===== src/rtl/full_adder_seq.sv =====
`default_nettype none
// ============================================================================
// Module   : full_adder_seq
// Desc     : Bit-serial adder that drives an external asynchronous dual-rail
//            full-adder cell using a four-phase or two-phase handshake.
// Revision : 1.0 - initial release
// ============================================================================
module full_adder_seq #(
    parameter int WIDTH   = 8,
    parameter     ENC     = "FP",
    parameter int EN_CYC  = 2,
    parameter int TIMEOUT = 64
) (
    input  logic             clk,
    input  logic             rst_n,
    input  logic             in_valid,
    output logic             in_ready,
    input  logic [WIDTH-1:0] op_a,
    input  logic [WIDTH-1:0] op_b,
    input  logic             c_in,
    output logic             out_valid,
    input  logic             out_ready,
    output logic [WIDTH-1:0] sum,
    output logic             c_out,
    output logic             err,
    output logic             fa_rst,
    output logic             fa_en,
    output logic [1:0]       fa_a,
    output logic [1:0]       fa_b,
    output logic [1:0]       fa_cin,
    input  logic [1:0]       fa_s,
    input  logic [1:0]       fa_cout
);

    localparam bit c_is_tp = (ENC == "TP");

    generate
        if (ENC != "FP" && ENC != "TP") begin : g_bad_enc
            $error("full_adder_seq: ENC must be FP or TP");
        end
    endgenerate

    typedef enum logic [2:0] {
        IDLE  = 3'd0,
        DRIVE = 3'd1,
        EN_HI = 3'd2,
        WAIT  = 3'd3,
        RTZ   = 3'd4,
        DONE  = 3'd5
    } state_t;

    state_t           r_state;
    logic             r_in_ready, r_out_valid, r_c_out, r_err;
    logic             r_fa_rst, r_fa_en, r_carry;
    logic [WIDTH-1:0] r_a, r_b, r_mask, r_sum;
    logic [1:0]       r_fa_a, r_fa_b, r_fa_cin;
    logic [1:0]       r_s_meta, r_s_sync, r_c_meta, r_c_sync;
    logic [1:0]       r_last_s, r_last_c;
    logic [31:0]      r_en_cnt, r_tmr;

    // FP sends the codeword itself; TP toggles the rail selected by the value.
    function automatic logic [1:0] f_rail(input logic [1:0] cur, input logic v);
        logic [1:0] w_code;
        w_code = v ? 2'b10 : 2'b01;
        return c_is_tp ? (cur ^ w_code) : w_code;
    endfunction

    logic [1:0]       w_s_code, w_c_code;
    logic             w_valid, w_illegal, w_rtz_done, w_tmo, w_last, w_abort;
    logic             w_next_carry;
    logic [WIDTH-1:0] w_a_nxt, w_b_nxt;

    assign w_s_code     = c_is_tp ? (r_s_sync ^ r_last_s) : r_s_sync;
    assign w_c_code     = c_is_tp ? (r_c_sync ^ r_last_c) : r_c_sync;
    assign w_valid      = (w_s_code == 2'b01 || w_s_code == 2'b10) &&
                          (w_c_code == 2'b01 || w_c_code == 2'b10);
    assign w_illegal    = !c_is_tp && (r_s_sync == 2'b11 || r_c_sync == 2'b11);
    assign w_rtz_done   = (r_s_sync == 2'b00) && (r_c_sync == 2'b00);
    assign w_tmo        = (r_tmr == 32'(TIMEOUT - 1));
    assign w_last       = r_mask[WIDTH-1];
    assign w_next_carry = (r_state == WAIT) ? w_code_carry() : r_carry;
    assign w_a_nxt      = r_a >> 1;
    assign w_b_nxt      = r_b >> 1;

    function automatic logic w_code_carry();
        return w_c_code[1];
    endfunction

    assign w_abort = ((r_state == WAIT) && (w_illegal || (!w_valid && w_tmo))) ||
                     ((r_state == RTZ)  && (w_illegal || (!w_rtz_done && w_tmo)));

    always_ff @(posedge clk) begin
        if (!rst_n) begin
            r_state     <= IDLE;
            r_in_ready  <= 1'b0;
            r_out_valid <= 1'b0;
            r_sum       <= '0;
            r_c_out     <= 1'b0;
            r_err       <= 1'b0;
            r_fa_rst    <= 1'b1;
            r_fa_en     <= 1'b0;
            r_fa_a      <= 2'b00;
            r_fa_b      <= 2'b00;
            r_fa_cin    <= 2'b00;
            r_s_meta    <= 2'b00;
            r_s_sync    <= 2'b00;
            r_c_meta    <= 2'b00;
            r_c_sync    <= 2'b00;
            r_last_s    <= 2'b00;
            r_last_c    <= 2'b00;
            r_a         <= '0;
            r_b         <= '0;
            r_mask      <= '0;
            r_carry     <= 1'b0;
            r_en_cnt    <= '0;
            r_tmr       <= '0;
        end else begin
            r_s_meta <= fa_s;
            r_s_sync <= r_s_meta;
            r_c_meta <= fa_cout;
            r_c_sync <= r_c_meta;
            r_fa_rst <= 1'b0;

            if (w_abort) begin
                // Bits already written stay; the rest were cleared at accept.
                r_err       <= 1'b1;
                r_c_out     <= 1'b0;
                r_fa_rst    <= 1'b1;
                r_fa_a      <= 2'b00;
                r_fa_b      <= 2'b00;
                r_fa_cin    <= 2'b00;
                r_last_s    <= 2'b00;
                r_last_c    <= 2'b00;
                r_out_valid <= 1'b1;
                r_state     <= DONE;
            end else begin
                case (r_state)
                    IDLE: begin
                        if (!r_in_ready) begin
                            r_in_ready <= 1'b1;
                        end else if (in_valid) begin
                            r_in_ready <= 1'b0;
                            r_a        <= op_a;
                            r_b        <= op_b;
                            r_carry    <= c_in;
                            r_mask     <= WIDTH'(1);
                            r_sum      <= '0;
                            r_c_out    <= 1'b0;
                            r_err      <= 1'b0;
                            r_fa_a     <= f_rail(r_fa_a, op_a[0]);
                            r_fa_b     <= f_rail(r_fa_b, op_b[0]);
                            r_fa_cin   <= f_rail(r_fa_cin, c_in);
                            r_state    <= DRIVE;
                        end
                    end
                    DRIVE: begin
                        r_fa_en  <= 1'b1;
                        r_en_cnt <= '0;
                        r_state  <= EN_HI;
                    end
                    EN_HI: begin
                        if (r_en_cnt == 32'(EN_CYC - 1)) begin
                            r_fa_en <= 1'b0;
                            r_tmr   <= '0;
                            r_state <= WAIT;
                        end else begin
                            r_en_cnt <= r_en_cnt + 32'd1;
                        end
                    end
                    WAIT, RTZ: begin
                        r_tmr <= r_tmr + 32'd1;
                        if (r_state == WAIT && w_valid) begin
                            r_sum    <= r_sum | (w_s_code[1] ? r_mask : '0);
                            r_carry  <= w_c_code[1];
                            r_last_s <= r_s_sync;
                            r_last_c <= r_c_sync;
                            if (!c_is_tp) begin
                                r_fa_a   <= 2'b00;
                                r_fa_b   <= 2'b00;
                                r_fa_cin <= 2'b00;
                                r_state  <= RTZ;
                            end
                        end
                        if ((r_state == WAIT && w_valid && c_is_tp) ||
                            (r_state == RTZ && w_rtz_done)) begin
                            if (w_last) begin
                                r_c_out     <= w_next_carry;
                                r_out_valid <= 1'b1;
                                r_state     <= DONE;
                            end else begin
                                r_mask   <= r_mask << 1;
                                r_a      <= w_a_nxt;
                                r_b      <= w_b_nxt;
                                r_fa_a   <= f_rail(r_fa_a, w_a_nxt[0]);
                                r_fa_b   <= f_rail(r_fa_b, w_b_nxt[0]);
                                r_fa_cin <= f_rail(r_fa_cin, w_next_carry);
                                r_state  <= DRIVE;
                            end
                        end
                    end
                    DONE: begin
                        if (out_ready) begin
                            r_out_valid <= 1'b0;
                            r_in_ready  <= 1'b1;
                            r_state     <= IDLE;
                        end
                    end
                    default: r_state <= IDLE;
                endcase
            end
        end
    end

    assign in_ready  = r_in_ready;
    assign out_valid = r_out_valid;
    assign sum       = r_sum;
    assign c_out     = r_c_out;
    assign err       = r_err;
    assign fa_rst    = r_fa_rst;
    assign fa_en     = r_fa_en;
    assign fa_a      = r_fa_a;
    assign fa_b      = r_fa_b;
    assign fa_cin    = r_fa_cin;

endmodule
`default_nettype wire


===== config.mk =====
export PLATFORM = asap7
export DESIGN_NAME = full_adder_seq
export DESIGN_NICKNAME = d
export VERILOG_FILES = /design/src/rtl/full_adder_seq.sv
export SDC_FILE = /design/constraint.sdc
export NUM_CORES = 1
export LEC_CHECK = 0
export BUFFER_PORTS_ARGS = -buffer_cell BUFx4_ASAP7_75t_R
export CAP_MARGIN = 20
export CORE_MARGIN = 1
export CORE_UTILIZATION = 40
export CORNER = TC
export DETAILED_ROUTE_END_ITERATION = 8
export PLACE_DENSITY_LB_ADDON = 0.1
export SYNTH_ARGS = -nofsm -noshare
export SYNTH_HDL_FRONTEND = slang
export SYNTH_SLANG_ARGS = --single-unit

===== constraint.sdc =====
# times in ps, capacitances in fF
create_clock -name clk -period 930 [get_ports clk]
set_input_delay 46.5 -clock clk [delete_from_list [all_inputs] [get_ports clk]]
set_output_delay 46.5 -clock clk [all_outputs]
set_load 2 [all_outputs]

===== asap7_excerpts/config.mk =====
# Some lines of asap7/config.mk
# A value set with ?= is a default, which the design's own settings replace.
export DONT_USE_CELLS          = *x1p*_ASAP7* *xp*_ASAP7*
export DONT_USE_CELLS          += SDF* ICG*
export IO_PLACER_H             ?= M4
export IO_PLACER_V             ?= M5
export PLACE_DENSITY ?= 0.60
export MIN_ROUTING_LAYER       ?= M2
export MIN_CLK_ROUTING_LAYER   ?= M4
export MAX_ROUTING_LAYER       ?= M7

===== asap7_excerpts/tech.lef =====
# Some lines of asap7/lef/asap7_tech_1x_201209.lef
LAYER M1
  TYPE ROUTING ;
  DIRECTION VERTICAL ;
  PITCH 0.036 ;
  WIDTH 0.018 ;
END M1
LAYER M2
  TYPE ROUTING ;
  DIRECTION HORIZONTAL ;
  WIDTH 0.018 ;
  PITCH 0.045 0.036 ;
END M2
LAYER M3
  TYPE ROUTING ;
  DIRECTION VERTICAL ;
  PITCH 0.036 ;
  WIDTH 0.018 ;
END M3
LAYER M4
  TYPE ROUTING ;
  DIRECTION HORIZONTAL ;
  PITCH 0.048 ;
  WIDTH 0.024 ;
END M4
LAYER M5
  TYPE ROUTING ;
  DIRECTION VERTICAL ;
  PITCH 0.048 ;
  WIDTH 0.024 ;
END M5
LAYER M6
  TYPE ROUTING ;
  DIRECTION HORIZONTAL ;
  PITCH 0.064 ;
  WIDTH 0.032 ;
END M6
LAYER M7
  TYPE ROUTING ;
  DIRECTION VERTICAL ;
  PITCH 0.064 ;
  WIDTH 0.032 ;
  TYPE ROUTING ;
  DIRECTION VERTICAL ;
END M7
# Some lines of asap7/lef/asap7sc7p5t_28_R_1x_220121a.lef
SITE asap7sc7p5t
  CLASS CORE ;
  SIZE 0.054 BY 0.270 ;
END asap7sc7p5t

===== asap7_excerpts/setRC.tcl =====
# Some lines of asap7/setRC.tcl
# kohm/um and fF/um, for estimates until the routed wires are extracted.
set_layer_rc -layer M2 -resistance 4.62311E-02 -capacitance 1.84542E-01
set_layer_rc -layer M3 -resistance 3.63251E-02 -capacitance 1.53955E-01
set_layer_rc -layer M4 -resistance 2.03083E-02 -capacitance 1.89434E-01
set_layer_rc -layer M5 -resistance 1.93005E-02 -capacitance 1.71593E-01
set_layer_rc -layer M6 -resistance 1.18619E-02 -capacitance 1.76146E-01
set_layer_rc -layer M7 -resistance 1.25311E-02 -capacitance 1.47030E-01
set_wire_rc -signal -resistance 3.23151E-02 -capacitance 1.73323E-01
set_wire_rc -clock -resistance 5.13971E-02 -capacitance 1.44549E-01

===== asap7_excerpts/cells.lib =====
/* Parts of the Liberty data used for synthesis and timing (excerpt, values as in the source). It
   holds, for a selection of cell families, the type with the most total area after synthesis of run
   1. Some cells of the worst setup path after synthesis of run 1 are included. Some of that path's
   arcs have their delay table, with only the index points near the path's slews and loads. Further
   tables are examples, with their first few index points only. All files have the units and
   conditions of the first. Everything else is left out. */
/* asap7/lib/NLDM/asap7sc7p5t_AO_RVT_TT_nldm_211120.lib.gz */
library (asap7sc7p5t_AO_RVT_TT_nldm_211120) {
  delay_model : table_lookup;
  capacitive_load_unit (1,ff);
  leakage_power_unit : "1pW";
  time_unit : "1ps";
  voltage_unit : "1V";
  nom_temperature : 25;
  nom_voltage : 0.7;
  operating_conditions (PVT_0P7V_25C) {
    process : 1;
    temperature : 25;
    voltage : 0.7;
  }
  lu_table_template (delay_template_7x7_x1) {
    variable_1 : input_net_transition;
    variable_2 : total_output_net_capacitance;
  }
  cell (AOI21x1_ASAP7_75t_R) {
    area : 0.11664;
    pin (Y) {
      direction : output;
      function : "(!A1 * !B) + (!A2 * !B)";
      timing () {
        related_pin : "A2";
        timing_sense : negative_unate;
        timing_type : combinational;
        cell_rise (delay_template_7x7_x1) {
          index_1 ("10, 20");
          index_2 ("0.36, 0.72, 1.44");
          values ( \
            "10.205, 11.6247, 14.4887", \
            "12.4691, 14.1163, 17.1697" \
          );
        }
      }
    }
    pin (A1) {
      direction : input;
      capacitance : 1.11252;
      rise_capacitance : 1.09883;
      fall_capacitance : 1.11252;
    }
    pin (A2) {
      direction : input;
      capacitance : 0.963289;
      rise_capacitance : 0.963289;
      fall_capacitance : 0.962465;
    }
    pin (B) {
      direction : input;
      capacitance : 1.13437;
      rise_capacitance : 1.13437;
      fall_capacitance : 1.1324;
    }
  }
}
/* asap7/lib/NLDM/asap7sc7p5t_INVBUF_RVT_TT_nldm_220122.lib.gz */
library (asap7sc7p5t_INVBUF_RVT_TT_nldm_211120) {
  lu_table_template (delay_template_7x7_x1) {
    variable_1 : input_net_transition;
    variable_2 : total_output_net_capacitance;
  }
  cell (BUFx3_ASAP7_75t_R) {
    area : 0.08748;
    pin (Y) {
      direction : output;
      function : "A";
      timing () {
        related_pin : "A";
        timing_sense : positive_unate;
        timing_type : combinational;
        cell_fall (delay_template_7x7_x1) {
          index_1 ("10, 20, 40");
          index_2 ("1.44, 2.88, 5.76, 11.52");
          values ( \
            "18.3329, 20.5664, 24.3236, 30.9962", \
            "22.0225, 24.2364, 27.9728, 34.4761", \
            "28.2286, 30.5576, 34.4179, 41.1153" \
          );
        }
      }
    }
    pin (A) {
      direction : input;
      capacitance : 0.62959;
      rise_capacitance : 0.62959;
      fall_capacitance : 0.629566;
    }
  }
  cell (BUFx6f_ASAP7_75t_R) {
    area : 0.1458;
    pin (Y) {
      direction : output;
      function : "A";
      timing () {
        related_pin : "A";
        timing_sense : positive_unate;
        timing_type : combinational;
        cell_fall (delay_template_7x7_x1) {
          index_1 ("10, 20");
          index_2 ("2.88, 5.76, 11.52");
          values ( \
            "17.6858, 19.9362, 23.7036", \
            "21.2604, 23.4789, 27.2467" \
          );
        }
      }
    }
    pin (A) {
      direction : input;
      capacitance : 1.20287;
      rise_capacitance : 1.20169;
      fall_capacitance : 1.20287;
    }
  }
}
/* asap7/lib/NLDM/asap7sc7p5t_OA_RVT_TT_nldm_211120.lib.gz */
library (asap7sc7p5t_OA_RVT_TT_nldm_211120) {
  cell (OA211x2_ASAP7_75t_R) {
    area : 0.11664;
    leakage_power () {
      value : 158.446;
    }
    pin (Y) {
      direction : output;
      function : "(A1 * B * C) + (A2 * B * C)";
    }
    pin (A1) {
      direction : input;
      capacitance : 0.488092;
      rise_capacitance : 0.483123;
      fall_capacitance : 0.488092;
    }
    pin (A2) {
      direction : input;
      capacitance : 0.516908;
      rise_capacitance : 0.516651;
      fall_capacitance : 0.516908;
    }
    pin (B) {
      direction : input;
      capacitance : 0.393812;
      rise_capacitance : 0.393812;
      fall_capacitance : 0.387549;
    }
    pin (C) {
      direction : input;
      capacitance : 0.404454;
      rise_capacitance : 0.404454;
      fall_capacitance : 0.395856;
    }
  }
}
/* asap7/lib/NLDM/asap7sc7p5t_SEQ_RVT_TT_nldm_220123.lib */
library (asap7sc7p5t_SEQ_RVT_TT_nldm_220123) {
  lu_table_template (delay_template_7x7) {
    variable_1 : input_net_transition;
    variable_2 : total_output_net_capacitance;
  }
  power_lut_template (passive_power_template_7x1) {
    variable_1 : input_transition_time;
  }
  cell (DFFHQNx1_ASAP7_75t_R) {
    area : 0.2916;
    leakage_power () {
      value : 229.737;
    }
    pin (QN) {
      direction : output;
      function : "IQN";
      timing () {
        related_pin : "CLK";
        timing_sense : non_unate;
        timing_type : rising_edge;
        cell_fall (delay_template_7x7) {
          index_1 ("5, 10, 20");
          index_2 ("2.88, 5.76, 11.52");
          values ( \
            "58.9449, 71.3712, 92.0028", \
            "60.6831, 73.1098, 93.7363", \
            "63.9543, 76.3841, 97.0178" \
          );
        }
      }
    }
    pin (CLK) {
      direction : input;
      capacitance : 0.474736;
      rise_capacitance : 0.474467;
      fall_capacitance : 0.474736;
      internal_power () {
        when : "(!D * !QN)";
        fall_power (passive_power_template_7x1) {
          index_1 ("5, 10, 20");
          values ( \
            "0.573837, 0.570405, 0.564506" \
          );
        }
      }
    }
    pin (D) {
      direction : input;
      capacitance : 0.558822;
      rise_capacitance : 0.558822;
      fall_capacitance : 0.555706;
    }
    ff (IQN,IQNN) {
      clocked_on : "CLK";
      next_state : "!D";
    }
  }
}
/* asap7/lib/NLDM/asap7sc7p5t_SIMPLE_RVT_TT_nldm_211120.lib.gz */
library (asap7sc7p5t_SIMPLE_RVT_TT_nldm_211120) {
  lu_table_template (delay_template_7x7_x1) {
    variable_1 : input_net_transition;
    variable_2 : total_output_net_capacitance;
  }
  cell (NAND2x1_ASAP7_75t_R) {
    area : 0.08748;
    leakage_power () {
      value : 91.2355;
    }
    pin (Y) {
      direction : output;
      function : "(!A) + (!B)";
    }
    pin (A) {
      direction : input;
      capacitance : 0.990183;
      rise_capacitance : 0.990183;
      fall_capacitance : 0.953971;
    }
    pin (B) {
      direction : input;
      capacitance : 0.990331;
      rise_capacitance : 0.988843;
      fall_capacitance : 0.990331;
    }
  }
  cell (OR3x1_ASAP7_75t_R) {
    area : 0.08748;
    leakage_power () {
      value : 98.7865;
    }
    pin (Y) {
      direction : output;
      function : "(A) + (B) + (C)";
      timing () {
        related_pin : "A";
        timing_sense : positive_unate;
        timing_type : combinational;
        cell_fall (delay_template_7x7_x1) {
          index_1 ("20, 40, 80");
          index_2 ("0.72, 1.44, 2.88");
          values ( \
            "29.6559, 33.2429, 39.1567", \
            "35.1281, 38.7962, 44.7739", \
            "43.2963, 47.0516, 53.1983" \
          );
        }
      }
      timing () {
        related_pin : "C";
        timing_sense : positive_unate;
        timing_type : combinational;
        cell_fall (delay_template_7x7_x1) {
          index_1 ("10, 20, 40");
          index_2 ("0.72, 1.44, 2.88, 5.76");
          values ( \
            "29.074, 32.6708, 38.621, 48.8835", \
            "31.1625, 34.7543, 40.6799, 50.9759", \
            "34.8504, 38.4776, 44.4442, 54.7112" \
          );
        }
      }
    }
    pin (A) {
      direction : input;
      capacitance : 0.591509;
      rise_capacitance : 0.591509;
      fall_capacitance : 0.589412;
    }
    pin (B) {
      direction : input;
      capacitance : 0.553062;
      rise_capacitance : 0.541743;
      fall_capacitance : 0.553062;
    }
    pin (C) {
      direction : input;
      capacitance : 0.553348;
      rise_capacitance : 0.540973;
      fall_capacitance : 0.553348;
    }
  }
  cell (OR4x1_ASAP7_75t_R) {
    area : 0.10206;
    pin (Y) {
      direction : output;
      function : "(A) + (B) + (C) + (D)";
      timing () {
        related_pin : "D";
        timing_sense : positive_unate;
        timing_type : combinational;
        cell_fall (delay_template_7x7_x1) {
          index_1 ("10, 20, 40");
          index_2 ("0.72, 1.44");
          values ( \
            "37.6846, 41.7428", \
            "39.549, 43.6281", \
            "42.9612, 47.0284" \
          );
        }
      }
    }
    pin (A) {
      direction : input;
      capacitance : 0.596175;
      rise_capacitance : 0.596175;
      fall_capacitance : 0.592498;
    }
    pin (B) {
      direction : input;
      capacitance : 0.551855;
      rise_capacitance : 0.541074;
      fall_capacitance : 0.551855;
    }
    pin (C) {
      direction : input;
      capacitance : 0.547777;
      rise_capacitance : 0.537029;
      fall_capacitance : 0.547777;
    }
    pin (D) {
      direction : input;
      capacitance : 0.567232;
      rise_capacitance : 0.554792;
      fall_capacitance : 0.567232;
    }
  }
}

# [The excerpt's cells in the synthesized netlist of run 1]
[synth_cell_usage] lib_cell="DFFHQNx1" n=118 total_area_um2=34.409
[synth_cell_usage] lib_cell="OA211x2" n=36 total_area_um2=4.199
[synth_cell_usage] lib_cell="NAND2x1" n=40 total_area_um2=3.499
[synth_cell_usage] lib_cell="OR3x1" n=36 total_area_um2=3.149
[synth_cell_usage] lib_cell="OR4x1" n=30 total_area_um2=3.062
[synth_cell_usage] lib_cell="AOI21x1" n=15 total_area_um2=1.750
[synth_cell_usage] lib_cell="BUFx6f" n=2 total_area_um2=0.292
[synth_cell_usage] lib_cell="BUFx3" n=1 total_area_um2=0.087
[synth_cell_usage] lib_cell="other types (21)" n=331 total_area_um2=31.784
[synth_cell_usage] lib_cell="total" n=609 total_area_um2=82.231

# [Slew, load and delay along the worst setup path after synthesis of run 1]
# OpenSTA, ideal clock, no wires.
[synth_launch] kind="register to register" launch_clk_at_ps=0.0
[synth_path_arcs] lib_cell="DFFHQNx1" pins="CLK->QN" edges="rise->fall" input_slew_ps=0.0 load_cap_fF=3.25 arc_delay_ps=58.8
[synth_path_arcs] lib_cell="OR3x1" pins="A->Y" edges="fall->fall" input_slew_ps=37.3 load_cap_fF=1.20 arc_delay_ps=36.8
[synth_path_arcs] lib_cell="BUFx6f" pins="A->Y" edges="fall->fall" input_slew_ps=15.8 load_cap_fF=5.96 arc_delay_ps=22.1
[synth_path_arcs] lib_cell="OR4x1" pins="A->Y" edges="fall->fall" input_slew_ps=11.5 load_cap_fF=2.58 arc_delay_ps=42.2
[synth_path_arcs] lib_cell="OR3x1" pins="C->Y" edges="fall->fall" input_slew_ps=26.8 load_cap_fF=3.25 arc_delay_ps=43.3
[synth_path_arcs] lib_cell="OR4x1" pins="D->Y" edges="fall->fall" input_slew_ps=28.8 load_cap_fF=0.63 arc_delay_ps=40.5
[synth_path_arcs] lib_cell="BUFx3" pins="A->Y" edges="fall->fall" input_slew_ps=13.6 load_cap_fF=5.51 arc_delay_ps=25.3
[synth_path_arcs] lib_cell="OR3x1" pins="C->Y" edges="fall->fall" input_slew_ps=17.0 load_cap_fF=1.20 arc_delay_ps=32.9
[synth_path_arcs] lib_cell="BUFx6f" pins="A->Y" edges="fall->fall" input_slew_ps=15.2 load_cap_fF=6.50 arc_delay_ps=22.3
[synth_path_arcs] lib_cell="OR3x1" pins="C->Y" edges="fall->fall" input_slew_ps=12.1 load_cap_fF=1.50 arc_delay_ps=33.4
[synth_path_arcs] lib_cell="AOI21x1" pins="A2->Y" edges="fall->rise" input_slew_ps=17.7 load_cap_fF=0.56 arc_delay_ps=12.8
[synth_path_end] arrival_ps=370.5 required_ps=909.1 setup_slack_ps=538.6

==> results of run 1 <==
-- synthesized netlist by cell type --
library cell / instances
AND2x2: 26
AND3x1: 32
AND3x2: 1
AND4x1: 19
AND5x1: 8
AO211x2: 1
AO21x1: 14
AO32x1: 5
AOI211x1: 14
AOI21x1: 15
BUFx2: 31
BUFx3: 1
BUFx6f: 2
DFFHQNx1: 118
INVx1: 42
NAND2x1: 40
NOR2x1: 34
NOR3x1: 1
OA211x2: 36
OA21x2: 31
OA221x2: 1
OAI21x1: 36
OAI22x1: 1
OR2x2: 12
OR3x1: 36
OR4x1: 30
OR5x1: 7
XNOR2x2: 4
XOR2x2: 11
-- critical path, stage by stage, from the launching register on --
cell      delay, ps
DFFHQNx1         65
OR3x1            57
OR4x1            56
OR3x1            46
OR4x1            67
OR3x1            62
OR3x1            42
AOI21x1          14
-- routing by layer --
layer / part of all wire, % / up-vias
M1: - / 2262
M2: 46 / 3025
M3: 46 / 184
M4: 5.6 / 43
M5: 2.5 / 0
M6: 0 / 0
M7: 0 / -
-- registers in the layout, summed over array words and instances (netlist names), 3 cells and up --
name	flops
sum	8
r_a	7
r_en_cnt	32
r_mask	8
r_tmr	32
r_state	3
r_b	7
-- timing repair --
item | in CTS | in global routing
setup buffers | 0 | 0
hold buffers | 4 | 0
hold endpoints to repair | 4 | 0
endpoints found under the setup margin | 0 | 0
-- power by group through the flow --
stage          registers (uW)  logic [uW]  clock network [uW]
2_1_floorplan             184         122                   0
3_3_place_gp              189         130                   0
3_5_place_dp              190         130                   0
4_1_cts                   185         131                 183
5_1_grt                   186         138                 188
6_report                  185         130                 181
-- metrics by stage --
| step | setup WS, ps | power (uW) | std cells | instance area, um^2 |
|---|---|---|---|---|
| 2_1_floorplan | 539 | 306 | 609 | 82.2 |
| 3_3_place_gp | 509 | 319 | 725 | 87.3 |
| 3_5_place_dp | 503 | 320 | 725 | 87.3 |
| 4_1_cts | 503 | 499 | 760 | 93.2 |
| 5_1_grt | 487 | 512 | 760 | 93.2 |
| 6_report | 500 | 496 | 760 | 93.2 |
-- final timing paths --
kind,start,end,slack [ps]
worst min register to register,r_c_meta[0]$_SDFF_PN0_,r_c_sync[0]$_SDFF_PN0_,45
worst min-delay path,rst_n,r_state[2]$_SDFFE_PN0P_,7
worst max register to register,r_tmr[0]$_SDFFE_PN0P_,r_tmr[20]$_SDFFE_PN0P_,500
worst max-delay path,r_tmr[0]$_SDFFE_PN0P_,r_tmr[20]$_SDFFE_PN0P_,500
-- cells by family after synthesis --
group	count (synthesis)
and+or+nand+nor	246
xor gates and xnor gates	15
AOI/OAI and AO/OA	154
DFF	118
buffers and inverters	76
-- final cells by class --
| cell class | count | share of cell area, % |
|---|---|---|
| Inverter | 42 | 1.97 |
| Sequential cell | 118 | 36.9 |
| Tap cell | 104 | 3.25 |
| Multi-Input combinational cell | 415 | 46.5 |
| Timing Repair Buffer | 50 | 5.32 |
| Clock buffer | 28 | 5.76 |
| Clock inverter | 3 | 0.266 |
==> results list, run 1 <==
- M4 wire length: 80 um
* Global router's overall resource usage: 6.74%
- I/O Buffers: 44
* Detail-routed via count per cell: 7.26
- Capturing element type of the critical path: flip-flop
* Fin Hold WS: 6.79 ps
- For this run, the top clock speed supported by timing is 2330 MHz.
* Grt M4 use: 2.61%
- After detailed routing, the number of remaining DRC violations is 0.
* Leading cell type in the layout, fill and taps excluded: DFFHQNx1
* GRT Residual Overflow: 0
- The later pin in the worst-skew pair is clocked with a latency of 85 ps.
- Drt total wl: 1.42 mm
* Maximum fanout encountered on the critical timing path: 10
- Power per unit of standard cell area: 5330 mW/mm^2
* Startpoint type of the worst setup path: flip-flop
* Status: finished clean
- Effective utilization at floorplan: 40.9%
- The repair_antennas step left the layout with diodes totalling 0.
- Maximum number of pins on one net before global-route repair: 41
* Share of final-layout standard cells stronger than drive strength 1: 31.1%
- Post-synthesis compound-gate area fraction: 22.1%
- STA puts the critical path data required time at 996 ps.
* Setup-failing EPs final: 0
- The cell count after synthesis came out at 609.
- Max-cap violations in this run came to 0.
- Compared with the post-synthesis result, the final layout area differs by 13.3%.
* Final cycle utilization of the critical path: 46.2%
- Sequential Area: 34.4 um^2
- After synthesis the cells add up to 82.2 um^2.
- At the end of routability-driven placement, the weighted congestion stood at 0.542.
* Main combinational cell family by area after synthesis: simple AND/OR/NAND/NOR gates
* Clock-pin slew reported for the worst setup and hold paths after clock tree synthesis: 14 ps
- Counting flops and latches in the post-synthesis netlist gives 118.
- The max-slew violation count was 0.
- Per report_power, the combinational group accounts for 26.2% of the total.
- For the pin with the worst max-slew slack, the measured transition is 237 ps.
- Total number of nets in the final design: 669
- The root buffer cell chosen for the clock tree is BUFx4.
* Die width: 16.3 um
- For the finished layout, the period the worst path requires is 430 ps.
* Total number of yosys warnings: 1
- Summed over all cells, the static leakage comes to 0.0888 uW.
* Synth cell types: 29
- Number of levels the H-tree was split into: 4
- The detailed router put a total of 657 um of wire on M2.
* Simple-gate share of the synthesized area: 27.7%
- Violation count after the first detailed-route iteration: 108
- RSZ-0062 raised after global routing: no
- The clock drives 118 sinks.
- The number of nets handed over by synthesis was 634.
* Post-detailed-placement half-perimeter wirelength: 1.01 mm
* Area of the core: 201 um^2
- Via count of the first global-routing pass: 5121
- The top cell types in the final layout, fill and taps aside, are DFFHQNx1 (118), BUFx4 (45), INVx1 (42).
- Internal power comes to 346 uW.
* I/O pin cnt: 45
* Dominant cell type by area after synthesis: DFFHQNx1
- The number of hold violations in the final report came to 0.
* Count of cells along the worst register-to-register path: 7
* FILL cells: 993
- In this run the tightest slew margin relative to its limit is 25.8%.
* Longest Clk Path Bufs: 2
- TritonRoute pass-1 iters: 3
* Syn avg cell area: 0.135 um^2
- The number of clock buffers added by TritonCTS is 17.
* Die Area: 267 um^2
- Avg WL per Cell: 1.87 um
- Layer with the highest usage: M2
- XOR/XNOR Fraction of Synth Area: 2.93%
- Top-area cell type share of the netlist area: 41.8%
- M2 track utilization from global routing: 16.1%
- Summed over all failing endpoints, the final setup total negative slack is 0 ps.
- Worst Hold Depth: 2
- Post-CTS resize count: 0
- The first global-routing pass estimated 2.37 mm of wire.
* Area taken by multi-input logic gates: 43.3 um^2
- Global Route M3 Usage: 12.6%
* Adder-Cell Fraction of Synth Area: 0%
* Worst Path Class, Setup: reg2reg
* Type of the tightest min-delay check: in2reg
- Critical path data arrival time: 496 ps
- Share of total power consumed by net switching: 30.2%
- Sequential share of the synthesized area: 41.8%
- In this run, flip-flops and latches consume 37.3% of the power.
- Die span in y: 16.3 um
- Row generation in the floorplan step produced 52 rows.
- For the final database, setup skew stands at 7.39 ps.
* Number of nets with antenna violations after routing: 0
* Switch Pwr: 150 uW
* Vias: 5514
- VDD sags by at most 1.61 mV.
- By area the synthesized netlist is led by DFFHQNx1 (42%), OA211x2 (5.1%), OAI21x1 (5.1%).
- TritonCTS clock tree: built
- Detailed-routed wire length on M3: 650 um
* Clock network power share: 36.5%
- Cells fill 46.4% of the core in the end.
(Power assumes the default switching activity.)
==> inputs of run 2 (changes only) <==
clock period = 420 ps   (was 930 ps; I/O delays follow)
==> run 2 against run 1 <==
Worst hold slack worse by 0.49 ps. Power up 130%. Combinational power up 130%. Cell count up 5.0%. Critical endpoint unchanged. Largest power group is now clock. Highest routed layer unchanged.
==> results list, run 2 (synthesis gave the netlist of run 1 again) <==
- RSZ-0062 raised after global routing: no
* Worst r2r dst: r_tmr[20]$_SDFFE_PN0P_
- The die covers 267 um^2.
- Based on the critical path, the design can be clocked at up to 2540 MHz.
- Origin of the worst setup path: r_tmr[4]$_SDFFE_PN0P_
- Total number of nets in the final design: 708
- Clock network power share: 37.4%
* Most used cells in the layout excluding fill and tap cells: DFFHQNx1 (118), BUFx4 (45), INVx1 (42)
- After detailed routing, the M3 layer carries 686 um of wire.
* Dpl cell area: 88.3 um^2
* HP Start: op_b[7]
* Reg2Reg Setup Slack: 26 ps
- The routed layout has 5602 vias.
- The max-slew violation count is 0.
- TritonRoute pass-1 iters: 4
- Entering global routing, the biggest net connects 41 pins.
- Static leakage: 0.0937 uW
- In this run the power density over the cells is 11700 mW/mm^2.
* Global-route wire length before repair: 2.46 mm
- For the pin with the worst max-slew slack, the measured transition is 131 ps.
* Fin Hold WS: 6.30 ps
* Leading cell type in the layout, fill and taps excluded: DFFHQNx1
- Die width: 16.3 um
* Share of total power consumed by net switching: 29.6%
* Worst Path Class, Setup: reg2reg
* Avg WL per Cell: 1.83 um
- Start of the worst register-to-register path: r_tmr[4]$_SDFFE_PN0P_
- In this run the number of H-tree levels came out at 4.
* Relative max-transition margin: 59.2%
- Power after layout: 1130 uW
* Total inserted antenna cells: 0
- TritonCTS clock tree: built
- Synthesis-to-finish area growth: 17.4%
- Area of the core: 201 um^2
- VDD sags by at most 3.96 mV.
- Along the worst hold path, the cell count comes to 4.
- In the final routing, the length of wire on M2 measures 671 um.
- During I/O placement, the number of pins put on the boundary was 45.
- Effective utilization at floorplan: 40.9%
- For the final database, setup skew stands at 5.18 ps.
- Status: finished clean
* Drt total wl: 1.46 mm
- The worst path needs 394 ps of the cycle, external delays included.
* Last weighted congestion value of the routability-driven placer: 0.546
- Combinational cells account for 26.4% of the total power.
- In this run the clock root is driven by a BUFx4.
* Type of the tightest min-delay check: in2reg
- The tool flagged a number of max-cap violations equal to 0.
- In this run the remaining antenna-violating nets after routing total 0.
* Maximum fanout encountered on the critical timing path: 10
* Critical path data arrival time: 460 ps
- Hold path endpoint: r_b[7]$_SDFFE_PN0P_
* Detail-routed via count per cell: 7.02
- Clock-pin slew reported for the worst setup and hold paths after clock tree synthesis: 14 ps
- # DRC: 0
- The worst setup path is captured at a flip-flop.
* Post-route standard cell area excluding fillers: 96.5 um^2
- The clock reaches the later pin of the worst-skew pair after 82 ps.
- M4 wire length: 77 um
- After routing, the total negative slack on setup checks comes to 0 ps.
- Post-CTS resize count: 0
- Internal power comes to 793 uW.
- Final cycle utilization of the critical path: 93.8%
- CTS sink cnt: 118
- STA classifies the critical path startpoint as a flip-flop.
- Biggest registers after layout: r_en_cnt (32), r_tmr (32)
- The analysis attributes to net switching a power of 333 uW.
- The detailed router finished its first iteration with 154 violations.
* Number of buffers created by CTS: 17
- For the worst setup path, the data required time is 486 ps.
* Global router's overall resource usage: 7.00%
- I/O Buffers: 44
* Number of hold-slack violations in the final timing report: 0
* Die span in y: 16.3 um
- Count of cells along the worst register-to-register path: 7
* Share of final-layout standard cells stronger than drive strength 1: 34.9%
- Of the total power, registers draw 36.3%.
- Cells fill 48.1% of the core in the end.
- Setup violations remaining at the end of the flow were counted as 0.
- The clock passes through at most 2 buffers.
- Via count of the first global-routing pass: 5305
* Placement row count: 52
- After global routing the overflow that remains totals 0.
* Post-detailed-placement half-perimeter wirelength: 1.04 mm
==> run 2: layout make-up <==
| type | instances | area (um^2) |
|---|---|---|
| Tap cell | 104 | 3.03 |
| Inverter | 42 | 1.84 |
| Clock buffer | 28 | 5.73 |
| Fill cell | 988 | 104 |
| Sequential cell | 118 | 34.4 |
| Timing Repair Buffer | 89 | 8.02 |
| Multi-Input combinational cell | 415 | 43.3 |
| Clock inverter | 2 | 0.175 |
==> run 2: repair_timing <==
| item | 4_1_cts | 5_1_grt |
|---|---|---|
| endpoints found under the hold margin | 26 | 2 |
| setup buffers | 0 | 0 |
| hold buffers | 30 | 2 |
==> run 2: routing by layer <==
layer,vias to the layer above,share of wire [%],GRT usage [%]
M6,0,0,0
M4,32,5.3,2.27
M5,0,1.8,1.78
M1,2339,-,-
M3,174,47,12.9
M7,-,0,0
M2,3057,46,17.2
==> run 2: power by group through the flow <==
stage | Sequential [uW] | Combinational, uW | Clock [uW]
3_5_place_dp | 418 | 293 | 0
3_3_place_gp | 418 | 292 | 0
2_1_floorplan | 407 | 271 | 0
6_report | 408 | 297 | 421
5_1_grt | 410 | 315 | 439
4_1_cts | 408 | 299 | 427
==> run 2: worst max-delay path by stage <==
stage                                  end  slack (ps)  depth (start not counted)
finish              r_tmr[20]$_SDFFE_PN0P_          26                          7
global route        r_tmr[20]$_SDFFE_PN0P_          14                          7
CTS                 r_tmr[20]$_SDFFE_PN0P_          27                          7
detailed placement  r_tmr[20]$_SDFFE_PN0P_          25                          7
global placement    r_tmr[20]$_SDFFE_PN0P_          30                          7
floorplan           r_tmr[20]$_SDFFE_PN0P_          29                         10
==> run 2: critical path, stage by stage, from the launching register on <==
cell and delay, ps:
DFFHQNx1 60, OR3x1 47, OR4x1 52, OR3x1 36
OR4x1 63, OR3x1 63, OR3x1 42, AOI21x1 14
==> run 2: through the flow <==
step	cells	setup WS, ps
final	798	25.8
after global routing	798	13.8
after CTS	796	26.8
after detailed placement	736	25.2
after global placement	736	29.5
after floorplan	609	28.6
==> inputs of run 3 (changes only) <==
CORE_ASPECT_RATIO = 0.6   (was unset)
CORE_UTILIZATION = 60   (was 40)
==> run 3 against run 2 <==
Utilization increased by 24 points. Clock skew increased by 1.7 ps. Sequential share of layout area increased by 0.13 points. Routed wire length increased by 3.1%. Register-to-register slack got worse by 8 ps. Final area decreased by 0.36%. Global-route usage increased by 2.8 points. Worst setup slack got worse by 7.7 ps. Via count increased by 4.0%. Highest routed layer unchanged. Largest power group unchanged. Cell count decreased by 4.6%. Critical path type unchanged. Sequential cell count unchanged. Critical endpoint unchanged. Power increased by 4.7%.
==> results list, run 3 (synthesis gave the netlist of run 1 again) <==
- Counting stages on the worst path, the most repeated cell is OR3x1.
- The tightest min-delay check is of the in2reg type.
* Capture point of the critical path: r_tmr[20]$_SDFFE_PN0P_
- In the routed layout, each cell is associated on average with a via count of 7.66.
- Worst Hold Depth: 4
- Static leakage: 0.0948 uW
* Global-route wire length before repair: 2.46 mm
- Number of buffers created by CTS: 17
- Biggest registers after layout: r_en_cnt (32), r_tmr (32)
* Worst-skew pair later-pin latency: 84 ps
* Number of hold-slack violations in the final timing report: 0
* Total inserted antenna cells: 0
- Measured along the x axis, the die boundary spans 17.1 um.
- The net count of the finished layout is 708.
- In this run the power density over the cells is 12300 mW/mm^2.
- The worst-case IR drop observed on VDD is 4.49 mV.
- Largest delay contributor family on the critical path: simple AND/OR/NAND/NOR gates
- The detailed router placed 5827 vias in this run.
* CTS sink cnt: 118
- The slowest stage of the critical path is the OR4x1 cell.
- The critical path contains buffers and inverters numbering 0 combined.
- Die Area: 189 um^2
- Counting along the longest clock path gives a buffer depth of 2.
- Of the cells placed in the final design, the portion with a size suffix greater than 1 is 35.1%.
- Setup-failing EPs final: 0
- Hold timing on the final database bottoms out at a slack of 3.02 ps.
* Clock-pin slew reported for the worst setup and hold paths after clock tree synthesis: 15 ps
- Area of the core: 134 um^2
- Maximum fanout encountered on the critical timing path: 10
- The congestion estimate from routability-driven global placement came to 0.596.
- In this run the count of I/O pins placed on the die edge is 45.
- The signal on the critical path passes through OR3x1 -> OR4x1 -> OR3x1 -> OR4x1 -> OR3x2 -> OR3x1 -> AOI21x1.
- In this run the vertical extent of the chip is 11.1 um.
* Violation count after the first detailed-route iteration: 93
- Post-detailed-placement half-perimeter wirelength: 1.05 mm
- Timing analysis after detailed placement gives a worst setup slack of 11.8 ps.
* Relative max-transition margin: 58.2%
- Final Slew Violations: 0
- Critical path data arrival time: 469 ps
- RSZ-0062 raised after global routing: no
* Worst Path Class, Setup: reg2reg
- Avg WL per Cell: 1.98 um
- Startpoint type of the worst setup path: flip-flop
- I/O Buffers: 44
- Maximum single-stage delay on the critical path: 67 ps
- In this run the clock root is driven by a BUFx4.
- Once the floorplan was initialized, standard cells occupied 61.3% of the core.
* # DRC: 0
- In this run the number of H-tree levels came out at 4.
- The worst setup path is captured at a flip-flop.
- Max-capacitance violation count: 0
* Post-route standard cell area excluding fillers: 96.2 um^2
- Leaving out fill and tap cells, the most frequent cell in the layout is DFFHQNx1.
- Most used cells in the layout excluding fill and tap cells: DFFHQNx1 (118), BUFx4 (45), INVx1 (42)
- The endpoint identified for the worst register-to-register timing path is r_tmr[20]$_SDFFE_PN0P_.
* Start of the worst register-to-register path: r_tmr[3]$_SDFFE_PN0P_
- The critical path starts at r_tmr[3]$_SDFFE_PN0P_.
- In the final timing run, aggregate negative setup slack is 0 ps.
* Number of cells on the critical path: 7
* Number of nets with antenna violations after routing: 0
- Summing all placed instances gives a cell area of 87.2 um^2.
- At the pin with the least slew margin, the transition time is 134 ps.
- Worst clock skew: 6.89 ps
* Via count of the first global-routing pass: 5402
- Final cycle utilization of the critical path: 95.7%
* Synthesis-to-finish area growth: 17.0%
- Core Util, Final: 71.7%
- Global routing consumed, over all layers together, 9.75% of the routing resources.
- Minimum setup slack in the final design: 18.1 ps
- TritonCTS clock tree: built
- The first TritonRoute pass finished after 4 iterations.
* Drt total wl: 1.51 mm
- The worst register-to-register path has a setup slack of 18 ps.
- Entering global routing, the biggest net connects 41 pins.
* GRT Residual Overflow: 0
- After layout, the minimum clock period comes to 402 ps.
- Data on the critical path is required at its endpoint by 487 ps.
- Status: finished clean
- For the worst flop-to-flop path, the logic depth is 7.
- Achievable frequency: 2490 MHz
- Placement row count: 33
-- run 3: changes by cell type in the layout (fill, tap and decap cells not counted) --
| cell | delta |
|---|---|
| OR3x2 | +1 |
| BUFx2 | -1 |
| BUFx24 | +3 |
| INVx3 | +1 |
| OR3x1 | -1 |
| BUFx10 | -4 |
| INVx6 | +2 |
| INVx5 | -1 |
| BUFx4f | +1 |
-- run 3: layout make-up --
cell class / instances / area [um^2]
clock inverters: 4 / 0.379
repair buffers: 89 / 8.02
flip-flops and latches: 118 / 34.4
multi-input cells: 415 / 43.4
well taps: 66 / 1.92
fillers: 634 / 38.0
inverters: 42 / 1.84
clock buffers: 27 / 6.27
-- run 3: worst min-delay path: stages --
cell and delay, ps:
BUFx2 15, BUFx4 24, AO32x1 23, AND2x2 18
-- run 3: timing repair --
item / 4_1_cts / 5_1_grt
hold buffers: 31 / 1
setup buffers: 0 / 0
endpoints found under the setup margin: 0 / 1
gates resized for setup: 0 / 1
endpoints found under the hold margin: 28 / 1
-- run 3: per-stage QoR --
stage	power [uW]	instances
final	1180	761
after global routing	1200	761
after CTS	1180	760
after detailed placement	712	698
after global placement	709	698
after floorplan	678	609
-- run 3: layer usage --
metal	routed length (um)	vias up	part of all wire, %	global-route usage, %
M7	0	-	0	0
M6	0	0	0	0
M5	37	0	2.5	2.49
M4	157	56	10	3.58
M3	652	327	43	17.1
M2	660	3104	44	24.8
M1	-	2340	-	-
-- run 3: worst min path at each step --
| stage | to | startpoint | slack (ps) |
|---|---|---|---|
| global route | r_a[7]$_SDFFE_PN0P_ | op_a[7] | 0.7 |
| CTS | r_b[7]$_SDFFE_PN0P_ | op_b[7] | 1 |
| global placement | r_s_sync[0]$_SDFF_PN0_ | r_s_meta[0]$_SDFF_PN0_ | 49 |
| finish | r_a[7]$_SDFFE_PN0P_ | op_a[7] | 3 |
| floorplan | r_c_meta[0]$_SDFF_PN0_ | fa_cout[0] | 27 |
| detailed placement | r_c_sync[0]$_SDFF_PN0_ | r_c_meta[0]$_SDFF_PN0_ | 49 |
-- run 3: power by group --
part           total (uW)  switching [uW]  internal, uW  leakage (uW)
Sequential            409            27.2           382        0.0260
Combinational         301             174           127        0.0588
Clock                 468             148           321        0.0100
